--- src/rtl/lane_arbiter.sv ---
// Round-robin arbiter for one unidirectional interposer lane.
// It picks one legal requester, runs that node's tenure through
// GRANT -> XFER (XFER_CYCLES) -> RELEASE, and drives every node's
// send/receive/busy control bits. All outputs are registered.
module lane_arbiter #(
    parameter int NODE_COUNT       = 8,
    parameter int NODE_COUNT_DIGIT = 3,
    parameter int REQ_W            = NODE_COUNT_DIGIT + 1,
    parameter int CTRL_W           = 3,
    parameter int DIRECTION        = 0,
    parameter int XFER_CYCLES      = 1
) (
    input  logic                               clk,
    input  logic                               reset,
    input  logic [NODE_COUNT*REQ_W-1:0]        req_in,
    output logic [NODE_COUNT*CTRL_W-1:0]       ctrl_out,
    output logic                               grant_valid,
    output logic [NODE_COUNT_DIGIT-1:0]        grant_src,
    output logic [NODE_COUNT_DIGIT-1:0]        grant_dst,
    output logic                               err_illegal
);

    localparam int CNT_W = (XFER_CYCLES > 1) ? $clog2(XFER_CYCLES) : 1;
    localparam logic [CNT_W-1:0] CNT_LAST = CNT_W'(XFER_CYCLES - 1);
    localparam logic [NODE_COUNT_DIGIT-1:0] PTR_INIT = NODE_COUNT_DIGIT'(NODE_COUNT - 1);

    typedef enum logic [1:0] {
        S_IDLE,
        S_GRANT,
        S_XFER,
        S_RELEASE
    } state_t;

    state_t                                   r_state;
    logic [NODE_COUNT_DIGIT-1:0]              r_rr_ptr;
    logic [NODE_COUNT_DIGIT-1:0]              r_src;
    logic [NODE_COUNT_DIGIT-1:0]              r_dst;
    logic [CNT_W-1:0]                         r_xfer_cnt;
    logic [NODE_COUNT-1:0][CTRL_W-1:0]        r_ctrl;
    logic                                     r_grant_valid;
    logic                                     r_err;

    logic [NODE_COUNT_DIGIT-1:0]              w_dest [NODE_COUNT];
    logic [NODE_COUNT-1:0]                    w_elig;
    logic [NODE_COUNT-1:0]                    w_illeg;
    logic                                     w_hit;
    logic [NODE_COUNT_DIGIT-1:0]              w_win;
    logic [NODE_COUNT_DIGIT-1:0]              w_idx;
    logic [NODE_COUNT-1:0][CTRL_W-1:0]        w_ctrl_send;
    logic [NODE_COUNT-1:0][CTRL_W-1:0]        w_ctrl_rx;

    // Per-node request decode: a request is legal only if its destination
    // lies strictly on this lane's side of the requester (which also rules
    // out dest == self).
    for (genvar g = 0; g < NODE_COUNT; g++) begin : g_node
        localparam logic [NODE_COUNT_DIGIT-1:0] ID = NODE_COUNT_DIGIT'(g);
        logic w_vld;
        logic w_side;
        assign w_dest[g]  = req_in[g*REQ_W +: NODE_COUNT_DIGIT];
        assign w_vld      = req_in[g*REQ_W + REQ_W - 1];
        assign w_side     = (DIRECTION == 0) ? (w_dest[g] > ID) : (w_dest[g] < ID);
        assign w_elig[g]  = w_vld & w_side;
        assign w_illeg[g] = w_vld & ~w_side;
    end

    // Round-robin scan starting just after the last owner, wrapping modulo NODE_COUNT.
    always_comb begin
        w_hit = 1'b0;
        w_win = '0;
        w_idx = '0;
        for (int k = 1; k <= NODE_COUNT; k++) begin
            w_idx = NODE_COUNT_DIGIT'((int'(r_rr_ptr) + k) % NODE_COUNT);
            if (!w_hit && w_elig[w_idx]) begin
                w_hit = 1'b1;
                w_win = w_idx;
            end
        end
    end

    // Control patterns for the GRANT cycle (send only) and XFER cycles (send + receive).
    always_comb begin
        w_ctrl_send              = {NODE_COUNT{CTRL_W'(1)}};
        w_ctrl_send[w_win][2]    = 1'b1;
        w_ctrl_rx                = {NODE_COUNT{CTRL_W'(1)}};
        w_ctrl_rx[r_src][2]      = 1'b1;
        w_ctrl_rx[r_dst][1]      = 1'b1;
    end

    // Tenure sequencer with registered outputs; reset aborts any tenure at once.
    always_ff @(posedge clk) begin
        if (!reset) begin
            r_state       <= S_IDLE;
            r_rr_ptr      <= PTR_INIT;
            r_src         <= '0;
            r_dst         <= '0;
            r_xfer_cnt    <= '0;
            r_ctrl        <= '0;
            r_grant_valid <= 1'b0;
            r_err         <= 1'b0;
        end else begin
            r_err <= 1'b0;
            case (r_state)
                S_IDLE: begin
                    r_err <= |w_illeg;
                    if (w_hit) begin
                        r_state       <= S_GRANT;
                        r_src         <= w_win;
                        r_dst         <= w_dest[w_win];
                        r_ctrl        <= w_ctrl_send;
                        r_grant_valid <= 1'b1;
                    end
                end
                S_GRANT: begin
                    r_state    <= S_XFER;
                    r_xfer_cnt <= '0;
                    r_ctrl     <= w_ctrl_rx;
                end
                S_XFER: begin
                    if (r_xfer_cnt == CNT_LAST) begin
                        r_state       <= S_RELEASE;
                        r_ctrl        <= '0;
                        r_grant_valid <= 1'b0;
                        r_rr_ptr      <= r_src;
                    end else begin
                        r_xfer_cnt <= r_xfer_cnt + CNT_W'(1);
                    end
                end
                S_RELEASE: begin
                    r_state <= S_IDLE;
                end
                default: begin
                    r_state <= S_IDLE;
                end
            endcase
        end
    end

    assign ctrl_out    = r_ctrl;
    assign grant_valid = r_grant_valid;
    assign grant_src   = r_src;
    assign grant_dst   = r_dst;
    assign err_illegal = r_err;

endmodule

--- config.mk ---
export PLATFORM = ihp-sg13g2
export DESIGN_NAME = lane_arbiter
export DESIGN_NICKNAME = d
export VERILOG_FILES = /design/src/rtl/lane_arbiter.sv
export SDC_FILE = /design/constraint.sdc
export NUM_CORES = 1
export LEC_CHECK = 0
export ABC_AREA = 1
export BUFFER_PORTS_ARGS = -buffer_cell sg13g2_buf_2
export CORE_MARGIN = 20
export CORE_UTILIZATION = 50
export DETAILED_ROUTE_END_ITERATION = 16
export PLACE_DENSITY = 0.79
export SLEW_MARGIN = 10
export SYNTH_ARGS = -nofsm -noshare
export SYNTH_HDL_FRONTEND = slang
export SYNTH_SLANG_ARGS = --single-unit
--- constraint.sdc ---
create_clock -name clk -period 1.8 [get_ports clk]
set_clock_uncertainty 0.15 [all_clocks]
set_input_delay 0.18 -clock clk [delete_from_list [all_inputs] [get_ports clk]]
set_output_delay 0.18 -clock clk [all_outputs]
set_load 0.03 [all_outputs]
**Yosys cells after proc, flatten, opt, wreduce, memory -nomap -nowiden**

Cells that the tools add are included.

- Bits in registers: 38
- Input port bits: 34
- Output and inout bits: 32
- Word-level logic and storage cells: 155

- Add/subtract/negate cells: 9
- Magnitude comparators: 22
- Equal/unequal tests: 5
- Muxes and demuxes: 52
- Bitwise gates (word level): 24
- Reduce and logical (&&, ||, !) cells: 28

Operators with widths:

| operator | count |
|---|---|
| one-hot mux 24 bit (3 select lines) | 1 |
| two-way mux 24 bit | 2 |
| < comparator 3 x 4 -> 1 bit (second input constant) | 11 |
| two-way mux 3 bit | 12 |
| demux 3 bit (select 3 bit) | 3 |
| binary-select mux 1 bit (select 3 bit) | 8 |
| OR 24 bit | 1 |
| two-way mux 1 bit | 19 |
| bitwise AND 1 bit | 14 |
| adder 3 bit (second input constant) | 4 |
| logical AND 1 bit | 10 |
| binary-select mux 3 bit (select 3 bit) | 1 |
| >= comparator 3 x 1 -> 1 bit (second input constant) | 3 |
| > comparator 3 bit (second input constant) | 3 |
| NOT 1 bit | 8 |
| one-hot mux 2 bit (4 select lines) | 1 |
| AND reduction 2 bit | 4 |
| OR reduction 8 bit | 1 |
| logical NOT 1 bit | 7 |
| adder 3 x 1 -> 3 bit (second input constant) | 2 |
| adder 3 x 2 -> 3 bit (second input constant) | 2 |
| > comparator 3 x 1 -> 1 bit (second input constant) | 2 |
| > comparator 3 x 2 -> 1 bit (second input constant) | 2 |
| two-way mux 2 bit | 3 |
| other kinds (11) | 16 |

**Depth between registers and ports, before layout**

Gate-level depths: netlist of run 1.

- Word-level depth: 32
- Gate-level depth with buffers: 21

**Worst setup path before layout of run 1**

Ideal clock, no wire load.

- Path kind: flip-flop to flip-flop
- From: reg r_rr_ptr[1]
- To: reg r_ctrl (netlist bit ctrl_out[16])
- Data arrival time: 1712 ps
- Required time: 1523 ps
- Slack: -189 ps
- Cell stages (with the launch flop): 18
- Buffers on the path: 2
- Cell sequence: dfrbpq_1 > buf_16 > nand2_2 > nor2b_2 > inv_2 > nand3_1 > nand2_2 > nand2_2 > nand2_2 > nand3_1 > nor3_2 > nand3_1 > o21ai_1 > nand2_2 > nor2_2 > buf_8 > nand2_2 > a21oi_2

- Longest elaborated chain between the ends: 28
- Elaborated cells between the ends (all ways): 59

RTL lines:

| element | RTL line | source |
|---|---|---|
| start: declaration | 35 | `logic [NODE_COUNT_DIGIT-1:0] r_rr_ptr;` |
| start signal: assignment | 123 | `r_rr_ptr <= r_src;` |
| adder 3 x 1 -> 3 bit | 72 | `w_idx = NODE_COUNT_DIGIT'((int'(r_rr_ptr) + k) % NODE_COUNT);` |
| binary-select mux 1 bit (select 3 bit) | 73 | `if (!w_hit && w_elig[w_idx]) begin` |
| two-way mux 1 bit (not written as such) | 73 |  |
| two-way mux 1 bit | 73 |  |
| logical NOT 1 bit | 73 |  |
| logical AND 1 bit | 73 |  |
| two-way mux 1 bit | 73 |  |
| logical NOT 1 bit | 73 |  |
| [... 12 more ...] | n/a |  |
| logical AND 1 bit | 73 |  |
| two-way mux 1 bit | 73 |  |
| logical NOT 1 bit | 73 |  |
| logical AND 1 bit | 73 |  |
| two-way mux 3 bit | 73 |  |
| demux 3 bit (select 3 bit) | 83 | `w_ctrl_send[w_win][2] = 1'b1;` |
| two-way mux 24 bit | 105 | `if (w_hit) begin` |
| one-hot mux 24 bit (3 select lines) | 102 | `case (r_state)` |
| end signal: assignment | 109 | `r_ctrl <= w_ctrl_send;` |
| end signal: assignment | 116 | `r_ctrl <= w_ctrl_rx;` |
| end: declaration | 39 | `logic [NODE_COUNT-1:0][CTRL_W-1:0] r_ctrl;` |

Several ways; a longest one is shown, not always the timed one. The select of a mux whose other input is x is not followed.
A chain may end at the register's enable or synchronous reset.

**Final worst setup path of run 1**

- From: reg r_rr_ptr[0]
- To: reg r_ctrl (netlist bit ctrl_out[20])

- Longest elaborated chain between the ends: 31
- Elaborated cells between the ends (all ways): 63

RTL lines:

| element | RTL line |
|---|---|
| adder 3 x 1 -> 3 bit | 72 |
| binary-select mux 1 bit (select 3 bit) | 73 |
| two-way mux 1 bit (not written as such) | 73 |
| two-way mux 1 bit | 73 |
| logical NOT 1 bit | 73 |
| logical AND 1 bit | 73 |
| two-way mux 1 bit | 73 |
| logical NOT 1 bit | 73 |
| [... 15 more ...] | n/a |
| logical AND 1 bit | 73 |
| two-way mux 3 bit | 73 |
| < comparator 3 x 4 -> 1 bit (not written as such) or >= comparator 3 x 1 -> 1 bit (tied branches) | 83 |
| logical AND 1 bit (not written as such) | 83 |
| two-way mux 3 bit (not written as such) | 83 |
| demux 3 bit (select 3 bit) | 83 |
| two-way mux 24 bit | 105 |
| one-hot mux 24 bit (3 select lines) | 102 |

Several ways; a longest one is shown, not always the timed one. The select of a mux whose other input is x is not followed.

==> impl_metrics.tcl, run 1 <==
set metrics [dict create \
    status "complete, but fails checks" \
    violations "negative setup slack" \
    cts_buffers 9 \
    layout-area-overhead-vs-synth_pct 42.1 \
    avgRoutedWirePerCell_um 19.6 \
    syn_avg_cell_area_sq_um 12.1 \
    num_antenna_cells 0 \
    reg2reg_depth 17 \
    hold_buffers 0 \
    synth_warnings 1 \
    first_pass_iters 4 \
    regToRegSetupSlack_ns -0.32 \
    drv_slew 0 \
    clk_latency_ns 0.22 \
    fin_cells 543 \
    p_per_area_nw_per_um2 676 \
    cts_tree "built" \
    period_share_pct 118 \
    cts.sinks 30 \
    io_buffers 62 \
    endpoint_kind "flip-flop" \
    holdCritPathClass "input pin to flip-flop" \
    clk_pin_slew_ns 0.04 \
    drv_fanout 0 \
    first_iter_violations 174 \
    rsz0062_at_grt "true" \
    drc_errors 0 \
    worst-path-max-fanout 7 \
    gp_congestion 0.560 \
    required_ns 1.75 \
    path_class "flip-flop to flip-flop" \
    well_tap_count 0 \
    crit_chain "buf_2, nand2_1, nand3_1, nand2_1, nor2b_2, nor2_1, nand3_1, nor3_2, nand3_1, o21ai_1, buf_1, nand2_2, nor2_2, buf_8, inv_8, o21ai_1, a21oi_1" \
    num_rows 23 \
    startpoint "r_rr_ptr[0]" \
    peakVddDrop_mv 12.8 \
    tightestPinTransition_ns 0.337 \
    holdWs_ns 0.0357 \
    dp_hpwl_mm 8.53 \
    fp.coreArea_sq_um 7970 \
    hold_depth 3 \
    r2r-start "r_rr_ptr[0]" \
    cts_buffer_depth 2 \
    cp.arrival_ns 2.07 \
    endpoint "ctrl_out[20]" \
    finalCriticalPeriod_ns 2.12 \
    synth-seq-area-share_pct 34.8 \
    synth_cell_types 29 \
    grt_max_degree 9 \
    netlist_instances 348 \
    tns_ns -5.60 \
    ys.flop_type "dfrbpq_1" \
    ant_nets 0 \
    final_nets 572 \
    cp_common_cell "nand3_1" \
    antenna_found_initial 0 \
    viasPerCell 5.31 \
    layout-drive-gt1-share_pct 30.0 \
    grt_pass1_vias 2833 \
    cts_root_buffer "buf_4" \
    syn_area_sq_um 4230 \
    grt_pass1_wl_mm 17.0 \
    h-tree-depth 3 \
    fmax_mhz 471 \
    die_y_um 132 \
    grt-ovfl-total 0 \
    grtUsageTotal_pct 8.57 \
    die-area_sq_um 17400 \
    ys_seq_elements 30 \
    startpoint_type "flip-flop" \
    r2r_end "ctrl_out[20]" \
    start_util_pct 53.0 \
    post-route-util_pct 75.4 \
    finalHoldViolCount 0 \
    maxCapViolations 0 \
    vias 2883 \
    relSlewSlack_pct 86.5 \
    p_leak_nw 160 \
    cp_slowest_stage_delay_ns 0.23 \
    die_x_um 132 \
    dp.cells 512 \
    slowest_stage "dfrbpq_2" \
    wirelength_mm 10.7 \
    setup_slack_ns -0.322 \
    io_pins 66 \
    finalSetupViolations 23 \
]
metrics by stage:
step	instance area [sq um]	power [W]	setup WS (ns)
after floorplan	4470	0.00255	-0.163
after global placement	5520	0.00318	-0.255
after detailed placement	5520	0.00325	-0.303
after CTS	5930	0.00396	-0.190
after global routing	6010	0.00434	-0.490
final	6010	0.00406	-0.322
flip-flops by register name (all words and copies together), names as in the netlist:
signal / count
ctrl_out: 17
err_illegal: 1
grant_dst: 3
grant_src: 3
grant_valid: 1
r_rr_ptr: 3
r_state: 2
cells by family after synthesis:
family	count (synthesis)	synth area share (%)
simple gates	202	40.6
compound gates	57	13.8
flops	30	34.8
buf+inv	55	9.70
other cells	1	0.172
xor+xnor	3	1.03
routing by layer:
layer   routed length [um]  track usage, %  share of wire, %  vias to the layer above
Metal1                   -               -                 -                     1506
Metal2                5570            22.3                52                     1246
Metal3                4560            13.1                43                      129
Metal4                 534               0               5.0                        2
Metal5                   3               0             0.028                        -
worst max-delay path, delay by kind of cell (launching register included):
family / cells / cell delay, ns
DFF: 1 / 0.23
and+or+nand+nor: 10 / 0.94
AOI/OAI and AO/OA: 3 / 0.29
buffers and inverters: 4 / 0.38
area by class of cell:
class / count / area (sq um)
clock inverters: 2 / 10.9
fillers: 390 / 1960
clock buffers: 14 / 167
repair buffers: 163 / 1420
tie cells: 30 / 218
inverters: 42 / 254
multi-input cells: 262 / 2470
flip-flops and latches: 30 / 1470
placed cells by master, fill, tap and decap left out, drive strengths merged:
cell type	instances
and3	2
nand4	2
nor2b	12
a21oi	34
nor3	11
tiehi	30
buf	177
and2	2
nand3	45
dfrbpq	30
nand2b	4
o21ai	21
nor2	46
nor4	2
a221oi	2
or2	1
nand2	75
xnor2	3
inv	44
worst min-delay path by stage:
stage | from | slack, ns | endpoint
final | reset | 0.04 | grant_src[1]
after global routing | reset | 0.03 | grant_src[1]
after CTS | reset | 0.02 | grant_src[1]
after detailed placement | r_state[0] | 0.14 | err_illegal
after global placement | ctrl_out[0] | 0.13 | ctrl_out[0]
after floorplan | r_state[0] | 0.11 | err_illegal
power breakdown:
part           internal, W  total, W  switching (W)
Combinational     0.000996   0.00244        0.00144
Clock             0.000217  0.000394       0.000177
Sequential         0.00114   0.00123      0.0000906
Total              0.00235   0.00406        0.00171
repair_timing:
item,in CTS,in global routing
cloned,0,0
endpoints found under the setup margin,23,25
pin swaps,9,11
resized for setup,28,16
setup buffers,13,5
Yosys cell counts (2+ instances only):
cell | instances | share of area, %
inv_2 | 2 | 0.34
nand2_2 | 18 | 4.6
xnor2_1 | 3 | 1.0
buf_8 | 2 | 1.1
and3_1 | 2 | 0.60
buf_1 | 9 | 1.5
a21oi_1 | 24 | 5.2
nor2_2 | 3 | 0.77
nand3_1 | 45 | 9.7
dfrbpq_1 | 30 | 35
nand2b_1 | 4 | 0.86
nor3_1 | 10 | 2.1
inv_1 | 39 | 5.0
nor4_1 | 2 | 0.52
nor2_1 | 43 | 7.4
o21ai_1 | 21 | 4.5
a221oi_1 | 2 | 0.69
a21oi_2 | 10 | 3.4
nand2_1 | 57 | 9.8
and2_1 | 2 | 0.43
nand4_1 | 2 | 0.52
nor2b_1 | 11 | 2.4
(Power assumes the default switching activity.)
==> run 2: changes to the inputs <==
Settings changed: PLACE_DENSITY 0.79 to 0.75.
==> impl_metrics.tcl, run 2 (synthesis gave the netlist of run 1 again) <==
set metrics [dict create \
    p_per_area_nw_per_um2 696 \
    worst-path-max-fanout 6 \
    fillerInstances 357 \
    cts_tree "built" \
    final_nets 596 \
    crit_chain "nand2_2, nor2b_2, buf_1, nand2_1, nand3_1, nand2_2, nand3_1, nor3_2, buf_1, nand3_1, o21ai_1, buf_1, buf_2, nor2_2, buf_8, o21ai_1, a21oi_2" \
    finalCriticalPeriod_ns 2.17 \
    drt-metal2-wl_mm 6.16 \
    status "complete, but fails checks" \
    grt-ovfl-total 0 \
    cts_buffer_depth 2 \
    period_share_pct 120 \
    antenna_found_initial 0 \
    grt_max_degree 9 \
    first_iter_violations 208 \
    p_leak_nw 142 \
    num_rows 23 \
    final_common_cell "buf_1" \
    fp.coreArea_sq_um 7970 \
    finalHoldViolCount 0 \
    wirelength_mm 11.8 \
    h-tree-depth 3 \
    well_tap_count 0 \
    viasPerCell 5.32 \
    tightestPinTransition_ns 0.317 \
    start_util_pct 53.0 \
    largest_reg_flops 17 \
    avgRoutedWirePerCell_um 20.9 \
    drv_fanout 0 \
    startpoint_type "flip-flop" \
    cts_root_buffer "buf_4" \
    die-area_sq_um 17400 \
    relSlewSlack_pct 87.4 \
    first_pass_iters 4 \
    holdCritPathClass "input pin to flip-flop" \
    rsz0062_at_grt "true" \
    drc_errors 0 \
    cts.sinks 30 \
    cts_buffers 9 \
    ant_nets 0 \
    required_ns 1.76 \
    finalPower_w 0.00447 \
    drv_slew 0 \
    cp.arrival_ns 2.13 \
    grt_pass1_wl_mm 18.4 \
    gp_congestion 0.579 \
    clk_latency_ns 0.23 \
    violations "negative setup slack" \
    finalSetupViolations 25 \
    dp_hpwl_mm 8.75 \
    layout-area-overhead-vs-synth_pct 51.8 \
    grtUsageTotal_pct 9.37 \
    maxCapViolations 0 \
    grt_pass1_vias 2987 \
    die_y_um 132 \
    clk_pin_slew_ns 0.04 \
    path_class "flip-flop to flip-flop" \
    setup_slack_ns -0.368 \
    fmax_mhz 461 \
    dr_wl_metal4_um 658 \
    endpoint_kind "flip-flop" \
    io_pins 66 \
    vias 3019 \
    cp_slowest_stage_delay_ns 0.24 \
    io_buffers 62 \
    slowest_stage "dfrbpq_2" \
    final_cell_mix "buf_1 (108), buf_2 (72), nand3_1 (45)" \
    num_antenna_cells 0 \
    peakVddDrop_mv 8.27 \
    layout-drive-gt1-share_pct 33.2 \
    die_x_um 132 \
    holdWs_ns 0.104 \
    wl_metal3_mm 5.01 \
]
[run 2: final cells by class]
type	count	area [sq um]	area share, %
multi-input cells	262	2550	39.8
repair buffers	187	1730	27.0
flip-flops and latches	30	1470	23.0
inverters	42	261	4.07
tie cells	30	218	3.39
clock buffers	14	167	2.60
clock inverters	2	10.9	0.170
[run 2: path summary, 6_finish.rpt]
kind         slack, ns      endpoint         from  cells after the start
max              -0.37  grant_dst[0]  r_rr_ptr[0]                     17
min reg2reg       0.14   err_illegal   r_state[0]                      1
max reg2reg      -0.37  grant_dst[0]  r_rr_ptr[0]                     17
min               0.10  grant_dst[1]   req_in[13]                      5
[run 2: per-stage QoR]
| stage | setup WS [ns] | utilization, % | cells | TNS [ns] | instance area (sq um) |
|---|---|---|---|---|---|
| floorplan | -0.163 | - | 377 | -2.45 | 4470 |
| global placement | -0.223 | 71.1 | 523 | -3.16 | 5670 |
| detailed placement | -0.478 | 71.2 | 524 | -7.58 | 5670 |
| CTS | -0.232 | 78.3 | 560 | -4.08 | 6240 |
| global route | -0.489 | 80.5 | 567 | -10.06 | 6420 |
| finish | -0.368 | 80.5 | 567 | -7.29 | 6420 |
[run 2: timing repair]
item                                    4_1_cts  5_1_grt
resized for setup                            39       31
setup buffers                                21       12
hold buffers                                  1        0
endpoints found under the setup margin       23       25
pin swaps                                    21       26
hold endpoints to repair                      1        0
[run 2: critical path: cells and delay by family (launching register included)]
kind | cells | cell delay (ns)
AOI/OAI and AO/OA | 3 | 0.35
buffers and inverters | 5 | 0.48
DFF | 1 | 0.24
and+or+nand+nor | 9 | 0.83
[run 2: power breakdown]
part | switching, W | internal (W)
Sequential | 0.0000899 | 0.00114
Combinational | 0.00159 | 0.00125
Clock | 0.000180 | 0.000217
[run 2: per-layer routing]
layer | vias up | share of wire, % | global-route usage [%]
Metal1 | 1561 | - | -
Metal2 | 1336 | 52 | 24.6
Metal3 | 122 | 42 | 14.1
Metal4 | 0 | 5.6 | 0
Metal5 | - | 0 | 0
